--- src/rtl/mem_image_writer.sv ---
// mem_image_writer: dumps a block of 16-bit memory words as an ASCII load
// image (`*` start-PC record, `@` base record, one `-` record per word) on a
// byte-wide valid/ready character stream.
module mem_image_writer #(
  parameter int ADDR_W    = 16,
  parameter int COUNT_W   = 16,
  parameter int EMIT_STAR = 1
) (
  input  logic               clock,
  input  logic               reset_n,
  input  logic               start,
  input  logic [15:0]        start_pc,
  input  logic [ADDR_W-1:0]  base_addr,
  input  logic [COUNT_W-1:0] word_count,
  output logic               mem_rd,
  output logic [ADDR_W-1:0]  mem_addr,
  input  logic [15:0]        mem_rdata,
  output logic [7:0]         out_char,
  output logic               out_valid,
  input  logic               out_ready,
  output logic               busy,
  output logic               done
);

  typedef enum logic [2:0] {
    S_IDLE, S_STAR, S_AT, S_FETCH, S_WAIT, S_DATA, S_FINISH
  } state_t;

  state_t             state_reg;
  logic [2:0]         idx_reg;    // character position within the current record
  logic [15:0]        val_reg;    // value being formatted in the current record
  logic [ADDR_W-1:0]  addr_reg;   // next word address to read
  logic [COUNT_W-1:0] count_reg;  // words still to be dumped

  logic               xfer;
  logic               last;
  logic [ADDR_W-1:0]  base_even;
  logic [ADDR_W-1:0]  addr_next;

  assign xfer      = out_valid && out_ready;
  assign last      = (idx_reg == 3'd7);
  assign base_even = base_addr & ~ADDR_W'(1);
  assign addr_next = addr_reg + ADDR_W'(2);

  // Character n (1..7) of a record: six octal digits MSB first, then newline.
  // The first digit only carries bit 15.
  function automatic logic [7:0] record_char(input logic [15:0] v, input logic [2:0] n);
    logic [2:0] d;
    d = 3'd0;
    case (n)
      3'd1: d = {2'b00, v[15]};
      3'd2: d = v[14:12];
      3'd3: d = v[11:9];
      3'd4: d = v[8:6];
      3'd5: d = v[5:3];
      3'd6: d = v[2:0];
      default: d = 3'd0;
    endcase
    return (n == 3'd7) ? 8'h0A : (8'h30 + {5'b00000, d});
  endfunction

  // Dump sequencer: all outputs are registered and change only on state moves
  // or accepted characters, so out_char holds steady while the sink stalls.
  always_ff @(posedge clock or negedge reset_n) begin
    if (!reset_n) begin
      state_reg <= S_IDLE;
      idx_reg   <= 3'd0;
      val_reg   <= 16'd0;
      addr_reg  <= '0;
      count_reg <= '0;
      mem_rd    <= 1'b0;
      mem_addr  <= '0;
      out_char  <= 8'd0;
      out_valid <= 1'b0;
      busy      <= 1'b0;
      done      <= 1'b0;
    end else begin
      // Advance within a record; the newline transfer is handled per state.
      if (xfer && !last) begin
        idx_reg  <= idx_reg + 3'd1;
        out_char <= record_char(val_reg, idx_reg + 3'd1);
      end

      case (state_reg)
        S_IDLE: begin
          done <= 1'b0;
          if (start) begin
            addr_reg  <= base_even;
            count_reg <= word_count;
            busy      <= 1'b1;
            out_valid <= 1'b1;
            idx_reg   <= 3'd0;
            if (EMIT_STAR != 0) begin
              state_reg <= S_STAR;
              out_char  <= 8'h2A;
              val_reg   <= start_pc;
            end else begin
              state_reg <= S_AT;
              out_char  <= 8'h40;
              val_reg   <= 16'(base_even);
            end
          end
        end

        S_STAR: begin
          if (xfer && last) begin
            state_reg <= S_AT;
            idx_reg   <= 3'd0;
            out_char  <= 8'h40;
            val_reg   <= 16'(addr_reg);
          end
        end

        S_AT: begin
          if (xfer && last) begin
            idx_reg   <= 3'd0;
            out_valid <= 1'b0;
            if (count_reg != '0) begin
              state_reg <= S_FETCH;
              mem_rd    <= 1'b1;
              mem_addr  <= addr_reg;
            end else begin
              state_reg <= S_FINISH;
              done      <= 1'b1;
              busy      <= 1'b0;
            end
          end
        end

        S_FETCH: begin
          mem_rd    <= 1'b0;
          state_reg <= S_WAIT;
        end

        S_WAIT: begin
          val_reg   <= mem_rdata;
          out_char  <= 8'h2D;
          out_valid <= 1'b1;
          idx_reg   <= 3'd0;
          state_reg <= S_DATA;
        end

        S_DATA: begin
          if (xfer && last) begin
            idx_reg   <= 3'd0;
            out_valid <= 1'b0;
            count_reg <= count_reg - COUNT_W'(1);
            addr_reg  <= addr_next;
            if (count_reg != COUNT_W'(1)) begin
              state_reg <= S_FETCH;
              mem_rd    <= 1'b1;
              mem_addr  <= addr_next;
            end else begin
              state_reg <= S_FINISH;
              done      <= 1'b1;
              busy      <= 1'b0;
            end
          end
        end

        S_FINISH: begin
          done      <= 1'b0;
          state_reg <= S_IDLE;
        end

        default: state_reg <= S_IDLE;
      endcase
    end
  end

endmodule
--- config.mk ---
export PLATFORM = ihp-sg13g2
export DESIGN_NAME = mem_image_writer
export DESIGN_NICKNAME = d
export VERILOG_FILES = /design/src/rtl/mem_image_writer.sv
export SDC_FILE = /design/constraint.sdc
export NUM_CORES = 1
export LEC_CHECK = 0
export BUFFER_PORTS_ARGS = -buffer_cell sg13g2_buf_2
export CAP_MARGIN = 20
export CORE_MARGIN = 24
export CORE_UTILIZATION = 40
export DETAILED_ROUTE_END_ITERATION = 10
export PLACE_DENSITY = 0.61
export SLEW_MARGIN = 20
export SYNTH_ARGS = -nofsm -noshare
export SYNTH_HDL_FRONTEND = slang
export SYNTH_SLANG_ARGS = --single-unit
--- constraint.sdc ---
create_clock -name clock -period 1.3 [get_ports clock]
set_input_delay 0.13 -clock clock [delete_from_list [all_inputs] [get_ports clock]]
set_output_delay 0.13 -clock clock [all_outputs]
set_load 0.02 [all_outputs]
Word-level counts from Yosys, hierarchy flattened
Index checks and enable logic that the tools add are counted.
- flip-flop bits (word level): 82
- latch bits: 0
- memory bits (writable): 0
- ROM bits: 0
- bits of input ports: 68
- output and inout bits: 28
- word-level logic and storage cells: 113
- memories: 0
- add/subtract/negate cells: 4
- $mul: 0
- div/mod/pow operators: 0
- magnitude comparators: 0
- equality and inequality tests: 24
- shifts and indexed selects: 0
- muxes and demuxes: 50
- bitwise gates (word level): 0
- reduce and logical (&&, ||, !) cells: 24
- operators by type and width (operator ; number):
    two-way mux 16 bit ; 10
    one-hot mux 16 bit (2 select lines) ; 3
    one-hot mux 16 bit (3 select lines) ; 1
    one-hot mux 3 bit (6 select lines) ; 2
    two-way mux 3 bit ; 10
    equality test 3 bit, second input constant ; 8
    two-way mux 8 bit ; 3
    one-hot mux 8 bit (3 select lines) ; 1
    adder 16 x 2 -> 16 bit, second input constant ; 1
    inequality test 16 x 1 -> 1 bit, second input constant ; 1
    inequality test 2 bit, second input constant ; 8
    nonzero test 16 bit ; 1
    subtractor 16 x 1 -> 16 bit, second input constant ; 1
    AND reduction 5 bit ; 3
    nonzero test 3 bit ; 5
    two-way mux 1 bit ; 14
    equality test 3 x 2 -> 1 bit, second input constant ; 4
    one-hot mux 1 bit (3 select lines) ; 4
    one-hot mux 3 bit (3 select lines) ; 1
    AND reduction 3 bit ; 3
    adder 6 x 3 -> 7 bit, first input constant ; 1
    two-way mux 7 bit ; 1
    equality test 3 x 1 -> 1 bit, second input constant ; 2
    AND reduction 6 bit ; 1
    other kinds (9) ; 13

Longest topological paths before layout
Gate-level depths: netlist of the first run.
- depth after elaboration: 9
- depth in mapped cells: 9
- depth with buffers taken out: 5

Worst setup path before layout of the first run
Ideal clock, no wire load.
- kind: register -> register
- from: register count_reg[4]
- to: register mem_addr[13]
- library setup time: 0.122 ns
- arrival: 1.240 ns
- data required time: 1.178 ns
- setup slack: -0.062 ns
- cell stages (with the launch flop): 9
- path buffers: 3
- clock period less this slack: 1.362 ns
- cells stage by stage: dfrbpq_1 or4_1 buf_4 nor4_2 a21oi_2 o21ai_1 buf_8 buf_16 mux2_1
- longest elaborated chain between the ends: 3
- elaborated cells between the ends (all ways): 5
- those cells by class: eq/ne (3); reduce/logical (2)
- ends and longest elaborated chain (element ; RTL line ; source):
    start, declared ; 33 ; logic [COUNT_W-1:0] count_reg;
    start signal, assigned ; 89 ; count_reg <= word_count;
    start signal, assigned ; 147 ; count_reg <= count_reg - COUNT_W'(1);
    inequality test 16 x 1 -> 1 bit / nonzero test 16 bit (equally long branches) ; 149, 118 ;
    inequality test 2 bit (no source line) ; -- ;
    AND reduction 5 bit (no source line) * ; -- ;
    end signal, assigned ; 121 ; mem_addr <= addr_reg;
    end signal, assigned ; 152 ; mem_addr <= addr_next;
    end, declared ; 16 ; output logic [ADDR_W-1:0] mem_addr,
Mark *: on every way between the ends. The rest lies on a longest branch, timed or not.
A chain may end at the register's enable or synchronous reset.

Worst setup path after layout of the first run
- from: register count_reg[14]
- to: register mem_addr[11]
The elaborated chain is that of the path after synthesis.

==> flow_metrics.tcl, run 1 <==
set metrics [dict create \
    drt-initial-drc-count 314 \
    ys_ff_latch 80 \
    fp-row-count 38 \
    tightest_slew_ps 280 \
    p_leak_nw 689 \
    min_path_type "in2reg" \
    start_util_pct 41.4 \
    num-nets-final 849 \
    period_share_pct 106 \
    synthFlopType "dfrbpq_1" \
    cts_sinks 80 \
    yosysSeqAreaShare_pct 44.6 \
    max_freq_mhz 727 \
    status "finished with violations" \
    wire_per_inst_um 28.2 \
    synthSimpleGateAreaFrac_pct 20.0 \
    grt_use_metal4_pct 0.228 \
    crit_fanout 5 \
    antenna_found_initial 0 \
    dieArea_mm2 0.0385 \
    synth_compound_area_share_pct 21.9 \
    clk_latency_ps 300 \
    finalSetupViolCount 13 \
    syn-num-nets 647 \
    track_usage_pct 7.72 \
    io_buffer_count 93 \
    cts_tree "done" \
    antenna_left 0 \
    syn_area_per_cell_um2 15.2 \
    syn_to_final_growth_pct 30.8 \
    ys_types 37 \
    clockRootBuffer "buf_8" \
    globalRoutemetal3Util_pct 12.8 \
    wl_metal3_mm 10.5 \
    synth_comb_area_leader "compound AO/OA/AOI/OAI gates" \
    violations "max-fanout violations, negative setup slack" \
    num_vias 5031 \
    cts_buffers 17 \
    diodes 0 \
    grt_pass1_wl_mm 34.5 \
    yosys.area_share.xor_xnor_pct 1.32 \
    die_w_um 196 \
    maxCapViolCount 0 \
    taps 0 \
    crit_arrival_ps 1550 \
    slew_violations 0 \
    dr.pass1.iters 5 \
    start_kind "flop" \
    ios 96 \
    cts_buffer_depth 2 \
    hold-path-cell-count 3 \
    drcViolationCount 0 \
    overflow 0 \
    dp_cells 745 \
    relSlewSlack_pct 88.8 \
    synth_area_mm2 0.00879 \
    clkTransAtPathRegs_ps 30 \
    metal2_length_mm 11.1 \
    wl_metal4_um 812 \
    drive_above_1_share_pct 23.6 \
    rsz0062_at_grt "yes" \
    r2r_cells 7 \
    setup_tns_ps -595 \
    fp.coreArea_mm2 0.0212 \
    grt_max_degree 17 \
    end_kind "flop" \
    fin_cells 794 \
    viasPerCell 6.34 \
    peakVddDrop_mv 19.3 \
    dieHeight_um 196 \
    place_congestion 0.540 \
    finalCriticalPeriod_ps 1380 \
    cpPeakStageDelay_ps 260 \
    muxShareOfSynthArea_pct 4.23 \
    grtUsagemetal2_pct 18.5 \
    cts_hold_buf 0 \
    drv_fanout 1 \
    worst_slack_ps -75.1 \
    top_usage_layer "Metal2" \
    synth.top_cells.by_area "dfrbpq_1 45%, o21ai_1 7.3%, a21oi_1 6.2%, a22oi_1 3.9%, nor2_1 3.5%" \
    worstPathRequired_ps 1470 \
    skew_ps 5.41 \
    hold_viol_final 0 \
    wl_mm 22.4 \
    synthCells 579 \
    grt_pass1_vias 5122 \
    dp_hpwl_mm 17.7 \
    yosysWarningCount 1 \
    h-tree-depth 4 \
    slowest_stage "or4_2" \
    power_density_mw_per_mm2 987 \
    path_cells "or4_2, nor4_2, a21oi_1, o21ai_1, buf_4, buf_8, mux2_2" \
    synth_largest_area_cell "dfrbpq_1" \
    yosysTopAreaCellShare_pct 44.6 \
    path_class "reg2reg" \
]
==> cells by family (layout without fill, tap and decap cells) <==
kind of cell | Yosys count | count (layout)
other | 1 | 1
and+or+nand+nor | 191 | 191
muxes | 20 | 20
xor gates and xnor gates | 8 | 8
buffers and inverters | 88 | 303
DFF | 80 | 80
AOI/OAI and AO/OA | 191 | 191
==> synth_stat cells (18+ instances only) <==
master     n
inv_1     31
a21oi_1   60
dfrbpq_1  80
nand2_1   25
buf_2     30
a22oi_1   32
buf_1     24
nand3_1   19
and2_1    18
nor2_1    43
o21ai_1   71
==> metal layers <==
metal / vias up / part of all wire [%]
Metal3: 148 / 47
Metal5: - / 0
Metal1: 2542 / -
Metal2: 2341 / 50
Metal4: 0 / 3.6
==> cell usage in the layout (no fill, tap or decap), types with 2 or more instances in the layout <==
cell	n
nor2b_2	2
nand2_2	2
a21o_1	10
nand2b_1	9
nand3_1	19
buf_1	114
and2_1	18
and4_2	2
nor3_1	17
or4_1	5
a21oi_2	2
a21oi_1	59
buf_2	113
mux2_1	15
buf_4	9
nor2_1	43
dfrbpq_2	6
nor4_1	2
a22oi_1	32
nor4_2	4
nand4_1	8
and4_1	2
nand3b_1	6
dfrbpq_1	74
nor2_2	2
or2_1	7
xnor2_1	7
or4_2	2
buf_16	16
o21ai_1	71
nor2b_1	14
a221oi_1	17
nand2_1	24
inv_1	31
buf_8	20
mux2_2	5
==> path summary, 6_finish.rpt <==
path                       slack (ps)           end           from
max in group asynchronous         770  mem_addr[11]        reset_n
setup reg to reg                  -80  mem_addr[11]  count_reg[14]
hold / removal                     40   addr_reg[1]   base_addr[1]
setup / recovery                  -80  mem_addr[11]  count_reg[14]
hold reg to reg                   280   out_char[7]    out_char[7]
min in group asynchronous          70  count_reg[8]        reset_n
==> critical path, delay by kind of cell, from the launching register on <==
kind | cells | cell delay [ps]
AND/OR/NAND/NOR | 2 | 460
flip-flops | 1 | 180
AO/OA/AOI/OAI | 2 | 210
multiplexers | 1 | 170
buffers and inverters | 2 | 230
==> power by group <==
part           total (W)  switching, W  internal [W]
logic            0.00349       0.00198       0.00150
clock network    0.00283      0.000865       0.00197
registers        0.00503      0.000388       0.00465
total             0.0114       0.00323       0.00812
==> layout make-up <==
| type | count | area, um2 |
|---|---|---|
| inverter | 31 | 169 |
| timing repair buffer | 240 | 2320 |
| clock buffer | 32 | 858 |
| multi-input combinational | 410 | 4210 |
| sequential | 80 | 3930 |
| fill | 1195 | 9730 |
| tie | 1 | 7.26 |
==> metrics by stage <==
| stage | worst slack [ps] | utilization, % | instance area [um2] | hold WS, ps | total power [W] |
|---|---|---|---|---|---|
| floorplan | -34.6 | - | 8790 | 227 | 0.00715 |
| global placement | -148 | 48.5 | 10300 | 266 | 0.00830 |
| detailed placement | -155 | 48.5 | 10300 | 272 | 0.00838 |
| CTS | -37.3 | 52.8 | 11200 | 35.6 | 0.0113 |
| global route | -150 | 54.2 | 11500 | 38.6 | 0.0119 |
| finish | -75.1 | 54.2 | 11500 | 38.6 | 0.0114 |
==> timing repair <==
action,in CTS,in global routing
pin swaps,4,25
resized for setup,7,32
setup endpoints to repair,15,62
setup buffers,3,16
Power figures use the tool's default switching activity.
==> run 2: changes to the inputs <==
--- a/config.mk
+++ b/config.mk
@@ -11,6 +11,7 @@
 export CORE_UTILIZATION = 40
 export DETAILED_ROUTE_END_ITERATION = 10
 export PLACE_DENSITY = 0.61
+export RECOVER_POWER = 100
 export SLEW_MARGIN = 20
 export SYNTH_ARGS = -nofsm -noshare
 export SYNTH_HDL_FRONTEND = slang
==> run 2 against run 1 <==
  * The flow still finishes with violations (max-fanout violations, negative setup slack)
  * Clock skew decreased by 0.72 ps
  * Die area unchanged
  * Via count decreased by 0.32%
  * Final cell count unchanged
  * Core utilization decreased by 0.44 points
  * Total power decreased by 0.65%
  * Critical endpoint unchanged
  * Largest power group unchanged
==> flow_metrics.tcl, run 2 (synthesis gave the netlist of run 1 again) <==
set metrics [dict create \
    drv_fanout 1 \
    fin_cells 794 \
    crit_arrival_ps 1550 \
    fp.coreArea_mm2 0.0212 \
    clockRootBuffer "buf_8" \
    cts_sinks 80 \
    crit_fanout 5 \
    cts_buffers 17 \
    path_class "reg2reg" \
    diodes 0 \
    dieArea_mm2 0.0385 \
    start_kind "flop" \
    maxCapViolCount 0 \
    drive_above_1_share_pct 18.8 \
    track_usage_pct 7.72 \
    die_w_um 196 \
    fp-row-count 38 \
    finalSetupViolCount 12 \
    grt_pass1_vias 5122 \
    clkTransAtPathRegs_ps 30 \
    ios 96 \
    start_util_pct 41.4 \
    min_path_type "in2reg" \
    place_congestion 0.540 \
    clockPowerShare_pct 25.1 \
    period_share_pct 106 \
    final_common_cell "buf_1" \
    drt-initial-drc-count 343 \
    max_freq_mhz 726 \
    fill_cells 1211 \
    seqPwrFrac_pct 44.5 \
    viasPerCell 6.32 \
    slew_violations 0 \
    io_buffer_count 93 \
    final_cell_mix "148 x buf_1, 81 x buf_2, 76 x dfrbpq_1" \
    dr.pass1.iters 4 \
    end_kind "flop" \
    cts_hold_buf 0 \
    h-tree-depth 4 \
    power_w 0.0113 \
    finalCriticalPeriod_ps 1380 \
    cts_buffer_depth 2 \
    relSlewSlack_pct 88.6 \
    num_vias 5015 \
    violations "max-fanout violations, negative setup slack" \
    antenna_found_initial 0 \
    taps 0 \
    rsz0062_at_grt "yes" \
    setup_tns_ps -622 \
    cts_tree "done" \
    dp_hpwl_mm 17.7 \
    hold_ws_ps 39.4 \
    drcViolationCount 0 \
    wl_mm 22.3 \
    tightest_slew_ps 286 \
    syn_to_final_growth_pct 29.7 \
    peakVddDrop_mv 19.4 \
    status "finished with violations" \
    switching_power_w 0.00322 \
    combPwrFrac_pct 30.4 \
    p_leak_nw 690 \
    dieHeight_um 196 \
    final_core_util_pct 53.7 \
    wire_per_inst_um 28.1 \
    power_density_mw_per_mm2 989 \
    skew_ps 4.69 \
    num-nets-final 849 \
    grt_pass1_wl_mm 34.5 \
    p_int_w 0.00806 \
    overflow 0 \
    hold_viol_final 0 \
    grt_max_degree 17 \
    antenna_left 0 \
    worstPathRequired_ps 1480 \
    worst_slack_ps -78.1 \
    clk_latency_ps 300 \
    p_sw_share_pct 28.5 \
    dp_cells 745 \
]
==> run 2: cell count changes in the layout (fill, tap and decap cells not counted) <==
cell / before / now
buf_1: 114 / 148
buf_2: 113 / 81
dfrbpq_1: 74 / 76
dfrbpq_2: 6 / 4
buf_4: 9 / 8
buf_8: 20 / 19
nand2_1: 24 / 25
nand2_2: 2 / 1
nand2b_1: 9 / 10
nand2b_2: 1 / 0
==> run 2: repair_timing <==
| action | in CTS | in global routing |
|---|---|---|
| setup buffers | 3 | 16 |
| pin swaps | 4 | 25 |
| gates resized for setup | 7 | 32 |
| setup endpoints to repair | 15 | 62 |
==> run 2: final cells by class <==
class                           instances  area [um2]  area share, %
Timing Repair Buffer                  240        2240           19.6
Inverter                               31         169           1.48
Multi-Input combinational cell        410        4210           36.9
Tie cell                                1        7.26         0.0636
Sequential cell                        80        3930           34.4
Clock buffer                           32         858           7.52
==> run 2: metrics by stage <==
stage	cell area (um2)	setup WS [ps]
after floorplan	8790	-34.6
after global placement	10300	-148
after detailed placement	10300	-155
after CTS	11200	-37.3
after global routing	11400	-150
final	11400	-78.1
==> run 2: path summary, 6_finish.rpt <==
| check | slack (ps) | from | end | depth (start not counted) |
|---|---|---|---|---|
| worst max-delay path | -80 | count_reg[14] | mem_addr[11] | 7 |
| worst max register to register | -80 | count_reg[14] | mem_addr[11] | 7 |
| worst min register to register | 280 | out_char[7] | out_char[7] | 2 |
| min in group asynchronous | 130 | reset_n | count_reg[8] | 1 |
| worst min-delay path | 40 | base_addr[1] | addr_reg[1] | 3 |
| max in group asynchronous | 590 | reset_n | mem_addr[2] | 3 |
==> run 2: layer usage <==
layer	GRT usage [%]	routed length, um	vias to the layer above
Metal1	-	-	2540
Metal2	18.5	11000	2331
Metal3	12.8	10400	144
Metal4	0.228	824	0
Metal5	0	0	-
==> run 2: critical path, cell delays in order, from the launching register on <==
cell and delay (ps):
dfrbpq_1 180, or4_2 260, nor4_2 200, a21oi_1 110
o21ai_1 110, buf_4 140, buf_8 90, mux2_2 170
==> run 2: power by group through the flow <==
stage / Clock (W) / Sequential (W) / Combinational, W
after floorplan: 0 / 0.00510 / 0.00205
after global placement: 0 / 0.00503 / 0.00327
after detailed placement: 0 / 0.00505 / 0.00333
after CTS: 0.00286 / 0.00503 / 0.00337
after global routing: 0.00296 / 0.00511 / 0.00380
final: 0.00284 / 0.00502 / 0.00342
==> run 3: changes to the inputs <==
--- a/config.mk
+++ b/config.mk
@@ -12,6 +12,7 @@
 export DETAILED_ROUTE_END_ITERATION = 10
 export PLACE_DENSITY = 0.61
 export RECOVER_POWER = 100
+export SETUP_SLACK_MARGIN = 0.02
 export SLEW_MARGIN = 20
 export SYNTH_ARGS = -nofsm -noshare
 export SYNTH_HDL_FRONTEND = slang
==> run 3 against run 2 <==
  * The run still ends with max-fanout violations, negative setup slack unresolved
  * Sequential power about the same
  * Total power decreased by 0.23%
  * Sequential cell count unchanged
  * Via count decreased by 2.1%
  * Worst setup slack got worse by 27 ps
  * Sequential share of layout area increased by 0.14 points
  * Combinational power about the same
  * Clock skew increased by 1.6 ps
  * Register-to-register slack got worse by 30 ps
  * Worst hold slack about the same
==> flow_metrics.tcl, run 3 (synthesis gave the netlist of run 1 again) <==
set metrics [dict create \
    status "finished with violations" \
    cts_hold_buf 0 \
    fp-row-count 38 \
    max_freq_mhz 711 \
    overflow 0 \
    worst_slack_ps -106 \
    worstPathRequired_ps 1480 \
    critPathBufInv 3 \
    cts_buffers 17 \
    h-tree-depth 4 \
    viasPerCell 6.20 \
    drv_fanout 1 \
    final_cell_mix "150 x buf_1, 82 x buf_2, 76 x dfrbpq_1" \
    ios 96 \
    p_leak_nw 680 \
    finalCriticalPeriod_ps 1410 \
    end_kind "flop" \
    slowest_stage "or4_2" \
    setup_tns_ps -1240 \
    grt_pass1_vias 5058 \
    drcViolationCount 0 \
    crit_fanout 5 \
    start_kind "flop" \
    fp.coreArea_mm2 0.0212 \
    antenna_found_initial 0 \
    clk_latency_ps 300 \
    violations "max-fanout violations, negative setup slack" \
    place_congestion 0.545 \
    timing.rr.end "mem_addr[11]" \
    die_w_um 196 \
    skew_ps 6.25 \
    num_vias 4911 \
    hold_viol_final 0 \
    maxCapViolCount 0 \
    worst_path_dominant_cell_family "simple AND/OR/NAND/NOR gates" \
    start_util_pct 41.4 \
    final_core_util_pct 53.5 \
    path_cells "or4_2, nor4_2, buf_2, a21oi_2, o21ai_1, buf_4, buf_8, mux2_2" \
    relSlewSlack_pct 87.9 \
    cts_sinks 80 \
    peakVddDrop_mv 12.4 \
    track_usage_pct 7.62 \
    cts_tree "done" \
    diodes 0 \
    hold-path-cell-count 3 \
    cts_buffer_depth 2 \
    dieArea_mm2 0.0385 \
    dr.pass1.iters 4 \
    r2r_cells 8 \
    clockRootBuffer "buf_8" \
    tightest_slew_ps 304 \
    path_class "reg2reg" \
    wire_per_inst_um 27.7 \
    final_common_cell "buf_1" \
    regToRegStartpoint "count_reg[11]" \
    slew_violations 0 \
    min_to "addr_reg[1]" \
    dieHeight_um 196 \
    dp_cells 741 \
    hold_ws_ps 39.2 \
    rsz0062_at_grt "yes" \
    clkTransAtPathRegs_ps 30 \
    io_buffer_count 93 \
    num-nets-final 848 \
    antenna_left 0 \
    syn_to_final_growth_pct 29.2 \
    dp_hpwl_mm 17.6 \
    period_share_pct 108 \
    wl_mm 22.0 \
    grt_pass1_wl_mm 33.7 \
    drt-initial-drc-count 320 \
    reg2reg_slack_ps -110 \
    drive_above_1_share_pct 19.1 \
    fin_cells 792 \
    power_density_mw_per_mm2 991 \
    cpPeakStageDelay_ps 260 \
    crit_arrival_ps 1580 \
    finalSetupViolCount 17 \
    min_from "base_addr[1]" \
    power_w 0.0113 \
    grt_max_degree 17 \
    min_path_type "in2reg" \
    taps 0 \
]
-- run 3: timing repair --
| action | CTS | global route |
|---|---|---|
| setup buffers | 11 | 10 |
| pin swaps | 4 | 23 |
| endpoints found under the hold margin | 0 | 0 |
| resized for setup | 5 | 42 |
| setup endpoints to repair | 23 | 60 |
-- run 3: worst max-delay path by stage --
stage	start	to	slack (ps)	cells past startpoint
after detailed placement	count_reg[14]	mem_addr[15]	-90	6
after CTS	count_reg[7]	mem_addr[15]	-40	8
after global routing	count_reg[11]	mem_addr[11]	-180	8
final	count_reg[11]	mem_addr[11]	-110	8
after global placement	count_reg[14]	mem_addr[15]	-60	6
after floorplan	count_reg[4]	mem_addr[13]	-30	8
-- run 3: area by class of cell --
class	count	area, um2
tie	1	7.26
multi-input combinational	410	4240
clock buffer	31	851
inverter	31	169
timing repair buffer	239	2160
fill	1267	9880
sequential	80	3930
-- run 3: per-stage QoR --
stage / instance area (um2) / worst slack (ps)
final: 11400 / -106
after detailed placement: 10200 / -88.6
after global routing: 11400 / -185
after floorplan: 8800 / -34.6
after global placement: 10200 / -57.8
after CTS: 11200 / -35.0
-- run 3: power breakdown --
part	switching, W	internal [W]
Sequential	0.000402	0.00464
Clock	0.000862	0.00196
Combinational	0.00192	0.00147
-- run 3: tightest hold or removal path, stage by stage --
cell	delay, ps
buf_2	60
nand3_1	60
nand2_1	50
-- run 3: layer usage --
| metal | track usage, % | wire, um | up-vias | part of all wire [%] |
|---|---|---|---|---|
| Metal4 | 0.114 | 645 | 0 | 2.9 |
| Metal5 | 0 | 0 | - | 0 |
| Metal2 | 18.1 | 11000 | 2253 | 50 |
| Metal1 | - | - | 2542 | - |
| Metal3 | 12.9 | 10300 | 116 | 47 |
